<file path="src/rtl/div3_pkg.sv">
// Shared definitions for the serial divide-by-3 engine and its digit cell.
package div3_pkg;
   localparam int DIV3_WIDTH = 64;
   localparam int DIV3_DIGIT = 4;
   localparam int DIV3_STEPS = DIV3_WIDTH / DIV3_DIGIT;

   typedef logic [1:0] rem_t;

   typedef enum logic [1:0] {
      IDLE = 2'd0,
      BUSY = 2'd1,
      DONE = 2'd2
   } state_t;
endpackage

</file>
<file path="src/rtl/div3_digit_cell.sv">
// Combinational remainder-carry digit: {r_in, d} / 3, with a legal r_in of 0..2.
module div3_digit_cell
   import div3_pkg::*;
#(
   parameter int DIGIT = DIV3_DIGIT
) (
   input  logic [1:0]       r_in,
   input  logic [DIGIT-1:0] d,
   output logic [DIGIT-1:0] q_digit,
   output logic [1:0]       r_out
);

   logic [2:0] t;
   logic [1:0] r;

   // Restoring long division one bit at a time; the partial remainder stays below 3.
   always_comb begin
      r       = r_in;
      t       = '0;
      q_digit = '0;
      for (int i = DIGIT - 1; i >= 0; i--) begin
         t = {r, d[i]};
         if (t >= 3'd3) begin
            q_digit[i] = 1'b1;
            r          = 2'(t - 3'd3);
         end else begin
            r = t[1:0];
         end
      end
      r_out = r;
   end

endmodule

</file>
<file path="src/rtl/div3_serial_engine.sv">
// Serial divide-by-3: streams the dividend MSB-first, DIGIT bits per cycle, one division in flight.
module div3_serial_engine
   import div3_pkg::*;
#(
   parameter int WIDTH = DIV3_WIDTH,
   parameter int DIGIT = DIV3_DIGIT
) (
   input  logic             clk,
   input  logic             rst_n,
   input  logic             in_valid,
   output logic             in_ready,
   input  logic [WIDTH-1:0] in_dividend,
   output logic             out_valid,
   input  logic             out_ready,
   output logic [WIDTH-1:0] out_quotient,
   output logic [1:0]       out_remainder
);

   localparam int STEPS = WIDTH / DIGIT;
   localparam int CNT_W = (STEPS > 1) ? $clog2(STEPS) : 1;
   localparam logic [CNT_W-1:0] LAST = CNT_W'(STEPS - 1);

   logic [1:0]       rst_sync_q;
   logic             rst_ni;
   state_t           state_q, state_d;
   logic [WIDTH-1:0] shreg_q, shreg_d;
   logic [WIDTH-1:0] quo_q, quo_d;
   rem_t             rem_q, rem_d;
   rem_t             remo_q, remo_d;
   logic [CNT_W-1:0] cnt_q, cnt_d;
   logic [DIGIT-1:0] q_digit;
   rem_t             r_next;
   logic [WIDTH-1:0] shifted;

   always_ff @(posedge clk or negedge rst_n) begin
      if (!rst_n) rst_sync_q <= 2'b00;
      else        rst_sync_q <= {rst_sync_q[0], 1'b1};
   end
   assign rst_ni = rst_sync_q[1];

   div3_digit_cell #(.DIGIT(DIGIT)) u_cell (
      .r_in    (rem_q),
      .d       (shreg_q[WIDTH-1 -: DIGIT]),
      .q_digit (q_digit),
      .r_out   (r_next)
   );

   // Dividend digits leave at the top while quotient digits enter at the bottom.
   assign shifted = {shreg_q[WIDTH-DIGIT-1:0], q_digit};

   always_comb begin
      state_d = state_q;
      shreg_d = shreg_q;
      quo_d   = quo_q;
      rem_d   = rem_q;
      remo_d  = remo_q;
      cnt_d   = cnt_q;
      unique case (state_q)
         IDLE: begin
            if (in_valid) begin
               shreg_d = in_dividend;
               rem_d   = '0;
               cnt_d   = '0;
               state_d = BUSY;
            end
         end
         BUSY: begin
            shreg_d = shifted;
            rem_d   = r_next;
            if (cnt_q == LAST) begin
               quo_d   = shifted;
               remo_d  = r_next;
               state_d = DONE;
            end else begin
               cnt_d = cnt_q + 1'b1;
            end
         end
         DONE: begin
            if (out_ready) state_d = IDLE;
         end
         default: state_d = IDLE;
      endcase
   end

   always_ff @(posedge clk or negedge rst_ni) begin
      if (!rst_ni) begin
         state_q <= IDLE;
         shreg_q <= '0;
         quo_q   <= '0;
         rem_q   <= '0;
         remo_q  <= '0;
         cnt_q   <= '0;
      end else begin
         state_q <= state_d;
         shreg_q <= shreg_d;
         quo_q   <= quo_d;
         rem_q   <= rem_d;
         remo_q  <= remo_d;
         cnt_q   <= cnt_d;
      end
   end

   assign in_ready      = (state_q == IDLE);
   assign out_valid     = (state_q == DONE);
   assign out_quotient  = quo_q;
   assign out_remainder = remo_q;

   a_rem_legal : assert property (@(posedge clk) disable iff (!rst_ni) rem_q != 2'd3);

endmodule

</file>
<file path="config.mk">
export PLATFORM = asap7
export DESIGN_NAME = div3_serial_engine
export DESIGN_NICKNAME = d
export VERILOG_FILES = /design/src/rtl/div3_pkg.sv /design/src/rtl/div3_digit_cell.sv /design/src/rtl/div3_serial_engine.sv
export SDC_FILE = /design/constraint.sdc
export NUM_CORES = 1
export LEC_CHECK = 0
export BUFFER_PORTS_ARGS = -buffer_cell BUFx2_ASAP7_75t_R
export CORE_UTILIZATION = 50
export CORNER = WC
export DETAILED_ROUTE_END_ITERATION = 10
export PLACE_DENSITY_LB_ADDON = 0.15
export SLEW_MARGIN = 20
export SYNTH_ARGS = -nofsm -noshare
export SYNTH_HDL_FRONTEND = slang
export SYNTH_SLANG_ARGS = --single-unit
</file>
<file path="constraint.sdc">
# times in ps, capacitances in fF
create_clock -name clk -period 1040 [get_ports clk]
set_clock_uncertainty 20 [all_clocks]
set_input_delay 0 -clock clk [delete_from_list [all_inputs] [get_ports clk]]
set_output_delay 0 -clock clk [all_outputs]
set_load 3 [all_outputs]
</file>
==> results of run 1 <==
-- area by class of cell --
| class | instances | area share |
|---|---|---|
| Sequential cell | 140 | 0.364 |
| Timing Repair Buffer | 431 | 0.225 |
| Clock buffer | 21 | 0.0281 |
| Tap cell | 104 | 0.0208 |
| Tie cell | 141 | 0.0423 |
| Inverter | 82 | 0.0251 |
| Multi-Input combinational cell | 410 | 0.287 |
| Clock inverter | 11 | 0.00829 |
-- worst paths after layout --
check | end | slack, ps | depth (start not counted)
setup / recovery | shreg_q[31]$_DFFE_PN0P_ | 281 | 11
setup reg to reg | shreg_q[31]$_DFFE_PN0P_ | 281 | 11
hold / removal | rst_sync_q[0]$_DFF_PN0_ | 0.3 | 8
max in group asynchronous | out_quotient[63]$_DFFE_PN0P_ | 667 | 4
hold reg to reg | rst_sync_q[1]$_DFF_PN0_ | 48 | 1
min in group clk | shreg_q[3]$_DFFE_PN0P_ | 7 | 6
-- flip-flops by register name, summed over array words and instances, names as in the netlist --
register       flops
state_q            2
out_quotient      64
cnt_q              4
shreg_q           64
out_remainder      2
rst_sync_q         2
rem_q              2
-- placed cells by master, fill, tap and decap left out, types with 16 or more instances in the layout --
| master | Yosys | routed |
|---|---|---|
| BUFx10 | 0 | 19 |
| DFFASRHQNx1 | 140 | 140 |
| INVx1 | 80 | 79 |
| NAND2x1 | 128 | 128 |
| OA211x2 | 67 | 67 |
| AO21x1 | 16 | 16 |
| AOI21x1 | 61 | 61 |
| OA21x2 | 72 | 72 |
| TIEHIx1 | 1 | 141 |
| BUFx2 | 50 | 421 |
-- cells by family after synthesis --
| family | after synthesis | synth area share |
|---|---|---|
| flip-flops | 140 | 0.517 |
| AO/OA/AOI/OAI | 232 | 0.253 |
| buffers and inverters | 135 | 0.0739 |
| other | 1 | 0.000426 |
| XOR/XNOR | 3 | 0.00483 |
| AND/OR/NAND/NOR | 175 | 0.150 |
-- power groups by stage --
stage / combinational (uW) / clock (uW) / sequential (uW)
detailed placement: 372 / 0 / 291
floorplan: 328 / 0 / 273
global placement: 367 / 0 / 290
finish: 463 / 120 / 289
global route: 485 / 126 / 294
CTS: 435 / 121 / 288
-- stage by stage --
step | power (uW) | setup slack (ps) | hold slack, ps
floorplan | 601 | 274 | -48.2
global placement | 656 | 374 | -27.9
detailed placement | 663 | 365 | -27.5
CTS | 845 | 279 | -81.6
global route | 904 | 262 | 0.382
finish | 873 | 281 | 0.266
-- worst max-delay path: stages, from the launching register on --
cell and delay, ps:
DFFASRHQNx1 112, INVx1 51, NAND2x1 37, BUFx2 124, BUFx5 93, BUFx16f 47
BUFx16f 50, NAND2x1 20, BUFx2 32, OA211x2 55, BUFx2 34, AOI21x1 18
-- layer usage --
metal	wire [um]	GRT usage
M3	1220	0.218
M7	0	0
M6	0	0
M2	792	0.239
M4	218	0.0261
M5	93	0.0329
==> impl_metrics.py, run 1 <==
metrics = {
    "logic_synthesis": {
        "yosysMostFrequentCell": "DFFASRHQNx1",
        "synth.top_cell.area_share": 0.517,
        "async_flop_share": 1.00,
        "synthCells": 686,
        "synth_area_leader_cell": "DFFASRHQNx1",
        "syn-cell-area_um2": 103,
        "netlist_top_cells_area": "DFFASRHQNx1, NAND2x1, OA211x2",
        "yosysUniqueCellTypes": 30,
        "yosys_warnings": 1,
        "synth_flop_cell": "DFFASRHQNx1",
        "synth_area_per_cell_um2": 0.150,
        "ys_seq_area_frac": 0.517,
        "synth-seq-cells": 140,
        "yosys-top-cells-count": "DFFASRHQNx1, NAND2x1, INVx1",
    },
    "placed_design": {
        "io_buffers": 135,
        "dpl.hpwl_mm": 1.46,
        "placed_cell_area_um2": 118,
        "dp.cells": 1021,
        "gp_congestion": 0.575,
    },
    "critical_path": {
        "startpoint_type": "register",
        "worstSetupPathType": "reg -> reg",
        "cp-startpoint": "state_q[0]$_DFFE_PN0P_",
        "rr_startpoint": "state_q[0]$_DFFE_PN0P_",
        "arrival_ps": 822,
        "cp_max_fo": 41,
        "crit_path_end_kind": "register",
        "cp.required_ps": 1103,
    },
    "run": {
        "drv_cap": 0,
    },
    "clock_network": {
        "htreeDepth": 4,
        "cts_buffers": 17,
        "root_buffer": "BUFx4",
        "clk_latency_ps": 123,
        "cts_resized": 0,
        "hold_buffers": 213,
        "clkSinkCount": 140,
        "path_clk_slew_ps": 24,
        "clockBufferDepth": 2,
        "cts_setup_buffers": 0,
        "cts_tree": "built",
    },
    "final_layout": {
        "final_layout_size_suffix_gt1_frac": 0.510,
        "seq_area_um2": 53.1,
        "stdcell_count": 1340,
        "utilization": 0.729,
        "fin_nets": 1291,
        "diodes": 0,
        "fill_cells": 965,
        "syn2layout_area_growth_pct": 42.2,
        "stdcell_area_um2": 146,
        "multi_input_area_um2": 41.9,
    },
    "timing": {
        "period_needed_ps": 759,
        "setup_viol": 0,
        "finalSetupTns_ps": 0,
        "slew_violations": 0,
        "hold_violations": 0,
        "relSlewSlack": 0.286,
        "worst_pin_slew_ps": 229,
        "post-route-period-util": 0.730,
        "rsz0062_at_grt": "false",
        "clock.fmax_mhz": 1320,
    },
    "grt": {
        "grt_use_total": 0.105,
        "grt_pass1_vias": 7881,
        "overflow": 0,
        "grt_max_degree": 90,
        "grt_pass1_wl_mm": 3.69,
    },
    "power": {
        "pwr-share-clk": 0.138,
        "pwr-share-comb": 0.531,
        "p_int_uw": 548,
        "peakVddDrop_mv": 1.86,
        "p_leak_uw": 1.39,
        "pwr-share-seq": 0.331,
        "switching_share": 0.370,
        "p_sw_uw": 323,
        "p_per_area_nw_per_um2": 5980,
    },
    "route": {
        "route.detailed.drc": 0,
        "drt_iter0_drc": 232,
        "totalWireLength_mm": 2.33,
        "ant_nets": 0,
        "via_per_inst": 6.34,
        "firstDrtPassIters": 4,
        "wl_per_cell_um": 1.74,
        "vias": 8498,
    },
    "floorplanning": {
        "io-pin-count": 136,
        "die_y_um": 16.3,
        "fp.dieW_um": 16.3,
        "start_util": 0.513,
        "core.rowCount": 52,
        "coreArea_um2": 200,
        "die_area_um2": 267,
    },
    "outcome": {
        "status": "finished clean",
    },
    "hold_path": {
        "hold_path.class": "in -> async",
    },
}
No activity file was read; power rests on OpenSTA's default activity.
==> run 2, diff against run 1 <==
==> constraint.sdc (replaced) <==
# times in ps, capacitances in fF
create_clock -name clk -period 703 [get_ports clk]
set_clock_uncertainty 20 [all_clocks]
set_input_delay 0 -clock clk [delete_from_list [all_inputs] [get_ports clk]]
set_output_delay 0 -clock clk [all_outputs]
set_load 3 [all_outputs]
==> impl_metrics.py, run 2 (synthesized netlist as in run 1, its figures left out) <==
metrics = {
    "timing": {
        "slew_violations": 0,
        "clock.fmax_mhz": 1700,
        "hold_violations": 0,
        "finalSetupTns_ps": 0,
        "fin_hold_ws_ps": 2.11,
        "period_needed_ps": 588,
        "relSlewSlack": 0.273,
        "setup_viol": 0,
        "rsz0062_at_grt": "false",
        "worst_pin_slew_ps": 233,
        "post-route-period-util": 0.837,
    },
    "placed_design": {
        "gp_congestion": 0.576,
        "dpl.hpwl_mm": 1.41,
        "io_buffers": 135,
    },
    "final_layout": {
        "fin_nets": 1281,
        "final_cell_mix": "BUFx2, TIEHIx1, DFFASRHQNx1",
        "final_layout_size_suffix_gt1_frac": 0.506,
        "fill_cells": 927,
        "diodes": 0,
        "layout_commonest_cell": "BUFx2",
        "syn2layout_area_growth_pct": 40.8,
    },
    "critical_path": {
        "arrival_ps": 650,
        "cp.required_ps": 765,
        "cp_max_fo": 42,
        "crit_path_end_kind": "register",
        "worstSetupPathType": "reg -> reg",
        "startpoint_type": "register",
    },
    "clock_network": {
        "clockBufferDepth": 2,
        "root_buffer": "BUFx4",
        "path_clk_slew_ps": 24,
        "htreeDepth": 4,
        "clk_latency_ps": 123,
        "cts_resized": 0,
        "hold_buffers": 215,
        "cts_tree": "built",
        "cts_setup_buffers": 0,
        "clkSinkCount": 140,
        "cts_buffers": 17,
    },
    "grt": {
        "grt_max_degree": 78,
        "grt_pass1_wl_mm": 3.57,
        "overflow": 0,
        "grt_use_total": 0.101,
        "grt_pass1_vias": 7672,
    },
    "route": {
        "firstDrtPassIters": 7,
        "drt_iter0_drc": 217,
        "route.detailed.drc": 0,
        "via_per_inst": 6.45,
        "ant_nets": 0,
        "totalWireLength_mm": 2.25,
        "wl_per_cell_um": 1.69,
        "vias": 8581,
    },
    "hold_path": {
        "hold_path.class": "in -> async",
    },
    "power": {
        "pwr-share-clk": 0.140,
        "p_int_uw": 799,
        "p_sw_uw": 469,
        "switching_share": 0.370,
        "pwr-share-seq": 0.334,
        "p_per_area_nw_per_um2": 8790,
        "peakVddDrop_mv": 2.84,
        "pwr-share-comb": 0.526,
        "p_leak_uw": 1.34,
        "finalPower_uw": 1270,
    },
    "floorplanning": {
        "die_area_um2": 267,
        "io-pin-count": 136,
        "coreArea_um2": 200,
        "start_util": 0.513,
        "core.rowCount": 52,
        "fp.dieW_um": 16.3,
        "die_y_um": 16.3,
    },
    "run": {
        "drv_cap": 0,
    },
    "outcome": {
        "status": "finished clean",
    },
}
[run 2: power groups by stage]
stage	registers [uW]	logic, uW	clock network, uW
global route	430	698	185
finish	425	668	178
global placement	426	545	0
detailed placement	427	552	0
floorplan	402	485	0
CTS	423	641	179
[run 2: path summary, 6_finish.rpt]
| kind | depth (start not counted) | endpoint | startpoint | slack [ps] |
|---|---|---|---|---|
| setup / recovery | 8 | shreg_q[38]$_DFFE_PN0P_ | state_q[1]$_DFFE_PN0P_ | 115 |
| hold / removal | 8 | rst_sync_q[1]$_DFF_PN0_ | rst_n | 2 |
| setup reg to reg | 8 | shreg_q[38]$_DFFE_PN0P_ | state_q[1]$_DFFE_PN0P_ | 115 |
| hold reg to reg | 1 | rst_sync_q[1]$_DFF_PN0_ | rst_sync_q[0]$_DFF_PN0_ | 50 |
| max in group asynchronous | 2 | shreg_q[48]$_DFFE_PN0P_ | rst_sync_q[1]$_DFF_PN0_ | 348 |
| min in group clk | 6 | shreg_q[1]$_DFFE_PN0P_ | in_dividend[1] | 6 |
[run 2: per-layer routing]
layer	share of wire	wire [um]	track usage
M2	0.34	765	0.233
M5	0.036	82	0.0291
M6	0	0	0
M3	0.51	1150	0.203
M7	0	0	0
M4	0.11	251	0.0304
[run 2: worst max-delay path, stage by stage, from the launching register on]
cell,delay [ps]
DFFASRHQNx1,144
NAND2x1,60
BUFx5,83
BUFx16f,63
NAND2x1,21
BUFx2,32
OA211x2,54
BUFx2,34
AOI21x1,17
[run 2: per-stage QoR]
step,worst slack (ps),std cells,util,instance area (um2)
detailed placement,164,1022,0.593,119
CTS,126,1269,0.699,140
finish,115,1330,0.722,145
floorplan,230,826,-,109
global placement,172,1022,0.593,119
global route,98.1,1330,0.722,145
[run 2: area by class of cell]
type,instances,area (um2),share of cell area
clock buffers,22,4.13,0.0286
clock inverters,10,1.36,0.00938
inverters,82,3.67,0.0254
multi-input cells,410,41.9,0.290
flip-flops and latches,140,53.1,0.367
well taps,104,3.03,0.0210
tie cells,141,6.17,0.0427
repair buffers,421,31.2,0.216
==> run 3, diff against run 2 <==
--- a/config.mk
+++ b/config.mk
@@ -5,6 +5,7 @@
 export SDC_FILE = /design/constraint.sdc
 export NUM_CORES = 1
 export LEC_CHECK = 0
+export ABC_AREA = 1
 export BUFFER_PORTS_ARGS = -buffer_cell BUFx2_ASAP7_75t_R
 export CORE_UTILIZATION = 50
 export CORNER = WC
==> constraint.sdc (replaced) <==
# times in ps, capacitances in fF
create_clock -name clk -period 569 [get_ports clk]
set_clock_uncertainty 20 [all_clocks]
set_input_delay 0 -clock clk [delete_from_list [all_inputs] [get_ports clk]]
set_output_delay 0 -clock clk [all_outputs]
set_load 3 [all_outputs]
==> impl_metrics.py, run 3 <==
metrics = {
    "timing": {
        "period_needed_ps": 535,
        "relSlewSlack": 0.322,
        "setup_viol": 0,
        "hold_violations": 0,
        "clock.fmax_mhz": 1870,
        "rsz0062_at_grt": "false",
        "finalSetupTns_ps": 0,
        "slew_violations": 0,
        "worst_pin_slew_ps": 217,
        "post-route-period-util": 0.941,
    },
    "route": {
        "wl_m3_mm": 1.05,
        "m2Wirelength_um": 802,
        "via_per_inst": 6.03,
        "ant_nets": 0,
        "wl_per_cell_um": 1.63,
        "maxUsedRoutingLayer": "M5",
        "firstDrtPassIters": 4,
        "wl_m4_um": 205,
        "route.detailed.drc": 0,
        "drt_iter0_drc": 211,
        "totalWireLength_mm": 2.13,
        "vias": 7881,
    },
    "critical_path": {
        "crit_path_end_kind": "register",
        "endpoint": "shreg_q[0]$_DFFE_PN0P_",
        "crit-reg2reg-capture": "shreg_q[0]$_DFFE_PN0P_",
        "cp_max_fo": 29,
        "startpoint_type": "register",
        "arrival_ps": 605,
        "r2r_setup_slack_ps": 34,
        "ff2ff_path_depth": 10,
        "cp-startpoint": "state_q[1]$_DFFE_PN0P_",
        "rr_startpoint": "state_q[1]$_DFFE_PN0P_",
        "worstSetupPathType": "reg -> reg",
        "cp.required_ps": 639,
    },
    "logic_synthesis": {
        "synth_area_per_cell_um2": 0.138,
        "yosysUniqueCellTypes": 25,
        "synth_flop_cell": "DFFASRHQNx1",
        "yosysMostFrequentCell": "AO21x1",
        "async_flop_share": 1.00,
        "netlist_top_cells_area": "DFFASRHQNx1, AO21x1, NOR2x1",
        "synth.top_cell.area_share": 0.537,
        "ys_seq_area_frac": 0.537,
        "synth_area_leader_cell": "DFFASRHQNx1",
        "synthCells": 715,
        "yosys-top-cells-count": "AO21x1, INVx1, DFFASRHQNx1",
        "syn-cell-area_um2": 98.9,
        "synth-seq-cells": 140,
        "yosys_warnings": 1,
    },
    "grt": {
        "grt_use_total": 0.103,
        "grt_max_degree": 75,
        "overflow": 0,
        "grt_pass1_vias": 7383,
        "grt_pass1_wl_mm": 3.53,
    },
    "placed_design": {
        "gp_congestion": 0.556,
        "dp.cells": 1062,
        "dpl.hpwl_mm": 1.37,
        "io_buffers": 135,
    },
    "final_layout": {
        "fin_nets": 1260,
        "layout_commonest_cell": "BUFx2",
        "final_layout_size_suffix_gt1_frac": 0.394,
        "final_cell_mix": "BUFx2, AO21x1, INVx1",
        "stdcell_count": 1307,
        "fill_cells": 998,
        "syn2layout_area_growth_pct": 38.3,
        "diodes": 0,
    },
    "outcome": {
        "status": "finished clean",
    },
    "power": {
        "p_per_area_nw_per_um2": 11000,
        "p_leak_uw": 1.31,
        "peakVddDrop_mv": 3.59,
        "finalPower_uw": 1500,
    },
    "floorplanning": {
        "die_y_um": 16.1,
        "die_area_um2": 258,
        "fp.dieW_um": 16.1,
        "io-pin-count": 136,
        "start_util": 0.514,
        "core.rowCount": 51,
        "coreArea_um2": 193,
    },
    "clock_network": {
        "cts_tree": "built",
        "htreeDepth": 4,
        "clkSinkCount": 140,
        "path_clk_slew_ps": 22,
        "cts_resized": 0,
        "root_buffer": "BUFx4",
        "cts_setup_buffers": 0,
        "clk_latency_ps": 123,
        "cts_buffers": 17,
        "clockBufferDepth": 2,
        "hold_buffers": 211,
    },
    "hold_path": {
        "hold_path.class": "in -> reg",
    },
    "run": {
        "drv_cap": 0,
    },
}
-- run 3: how the worst min path moves through the flow --
stage / start / end / slack, ps / cells after the start
floorplan: rst_n / rst_sync_q[0]$_DFF_PN0_ / -48 / 0
global placement: rst_n / rst_sync_q[1]$_DFF_PN0_ / -27 / 1
detailed placement: rst_n / rst_sync_q[1]$_DFF_PN0_ / -27 / 1
CTS: in_dividend[2] / shreg_q[2]$_DFFE_PN0P_ / 3 / 6
global route: in_dividend[2] / shreg_q[2]$_DFFE_PN0P_ / 4 / 6
finish: in_dividend[2] / shreg_q[2]$_DFFE_PN0P_ / 6 / 6
-- run 3: area by class of cell --
type	instances	area, um2	area share
clock buffers	21	3.92	0.0287
well taps	102	2.97	0.0218
multi-input cells	382	35.7	0.261
clock inverters	11	1.22	0.00896
repair buffers	361	26.9	0.197
tie cells	141	6.17	0.0451
inverters	149	6.71	0.0491
flip-flops and latches	140	53.1	0.388
-- run 3: report_power, final --
part	leakage [uW]	total [uW]	internal, uW	switching [uW]
Sequential	0.329	469	403	65.8
Clock	0.0967	214	119	95.2
Combinational	0.880	816	419	396
Total	1.31	1500	942	557
-- run 3: metal layers --
| metal | vias up | track usage |
|---|---|---|
| M3 | 495 | 0.204 |
| M4 | 91 | 0.0280 |
| M7 | - | 0 |
| M2 | 4227 | 0.247 |
| M5 | 0 | 0.0294 |
| M6 | 0 | 0 |
| M1 | 3068 | - |
-- run 3: cell families after synthesis --
family,count (synthesis),synth area share
AO/OA/AOI/OAI,278,0.263
buffers and inverters,192,0.102
flip-flops,140,0.537
AND/OR/NAND/NOR,104,0.0976
other,1,0.000442
-- run 3: critical path, cell delays in order (launching register included) --
cell and delay (ps):
DFFASRHQNx1 111, INVx1 34, NOR2x1 31, INVx3 44, BUFx3 85, NAND2x1 24
BUFx2 34, OA22x2 38, BUFx2 31, OAI21x1 11, BUFx2 33
-- run 3: stage by stage --
stage | cell area, um2 | setup WS (ps) | hold slack [ps] | utilization
after floorplan | 105 | 122 | -48.2 | -
after global placement | 116 | 87.6 | -27.4 | 0.601
after detailed placement | 116 | 80.4 | -27.3 | 0.601
after CTS | 136 | 37.4 | 2.78 | 0.707
after global routing | 137 | 14.1 | 3.50 | 0.710
final | 137 | 33.8 | 5.95 | 0.710
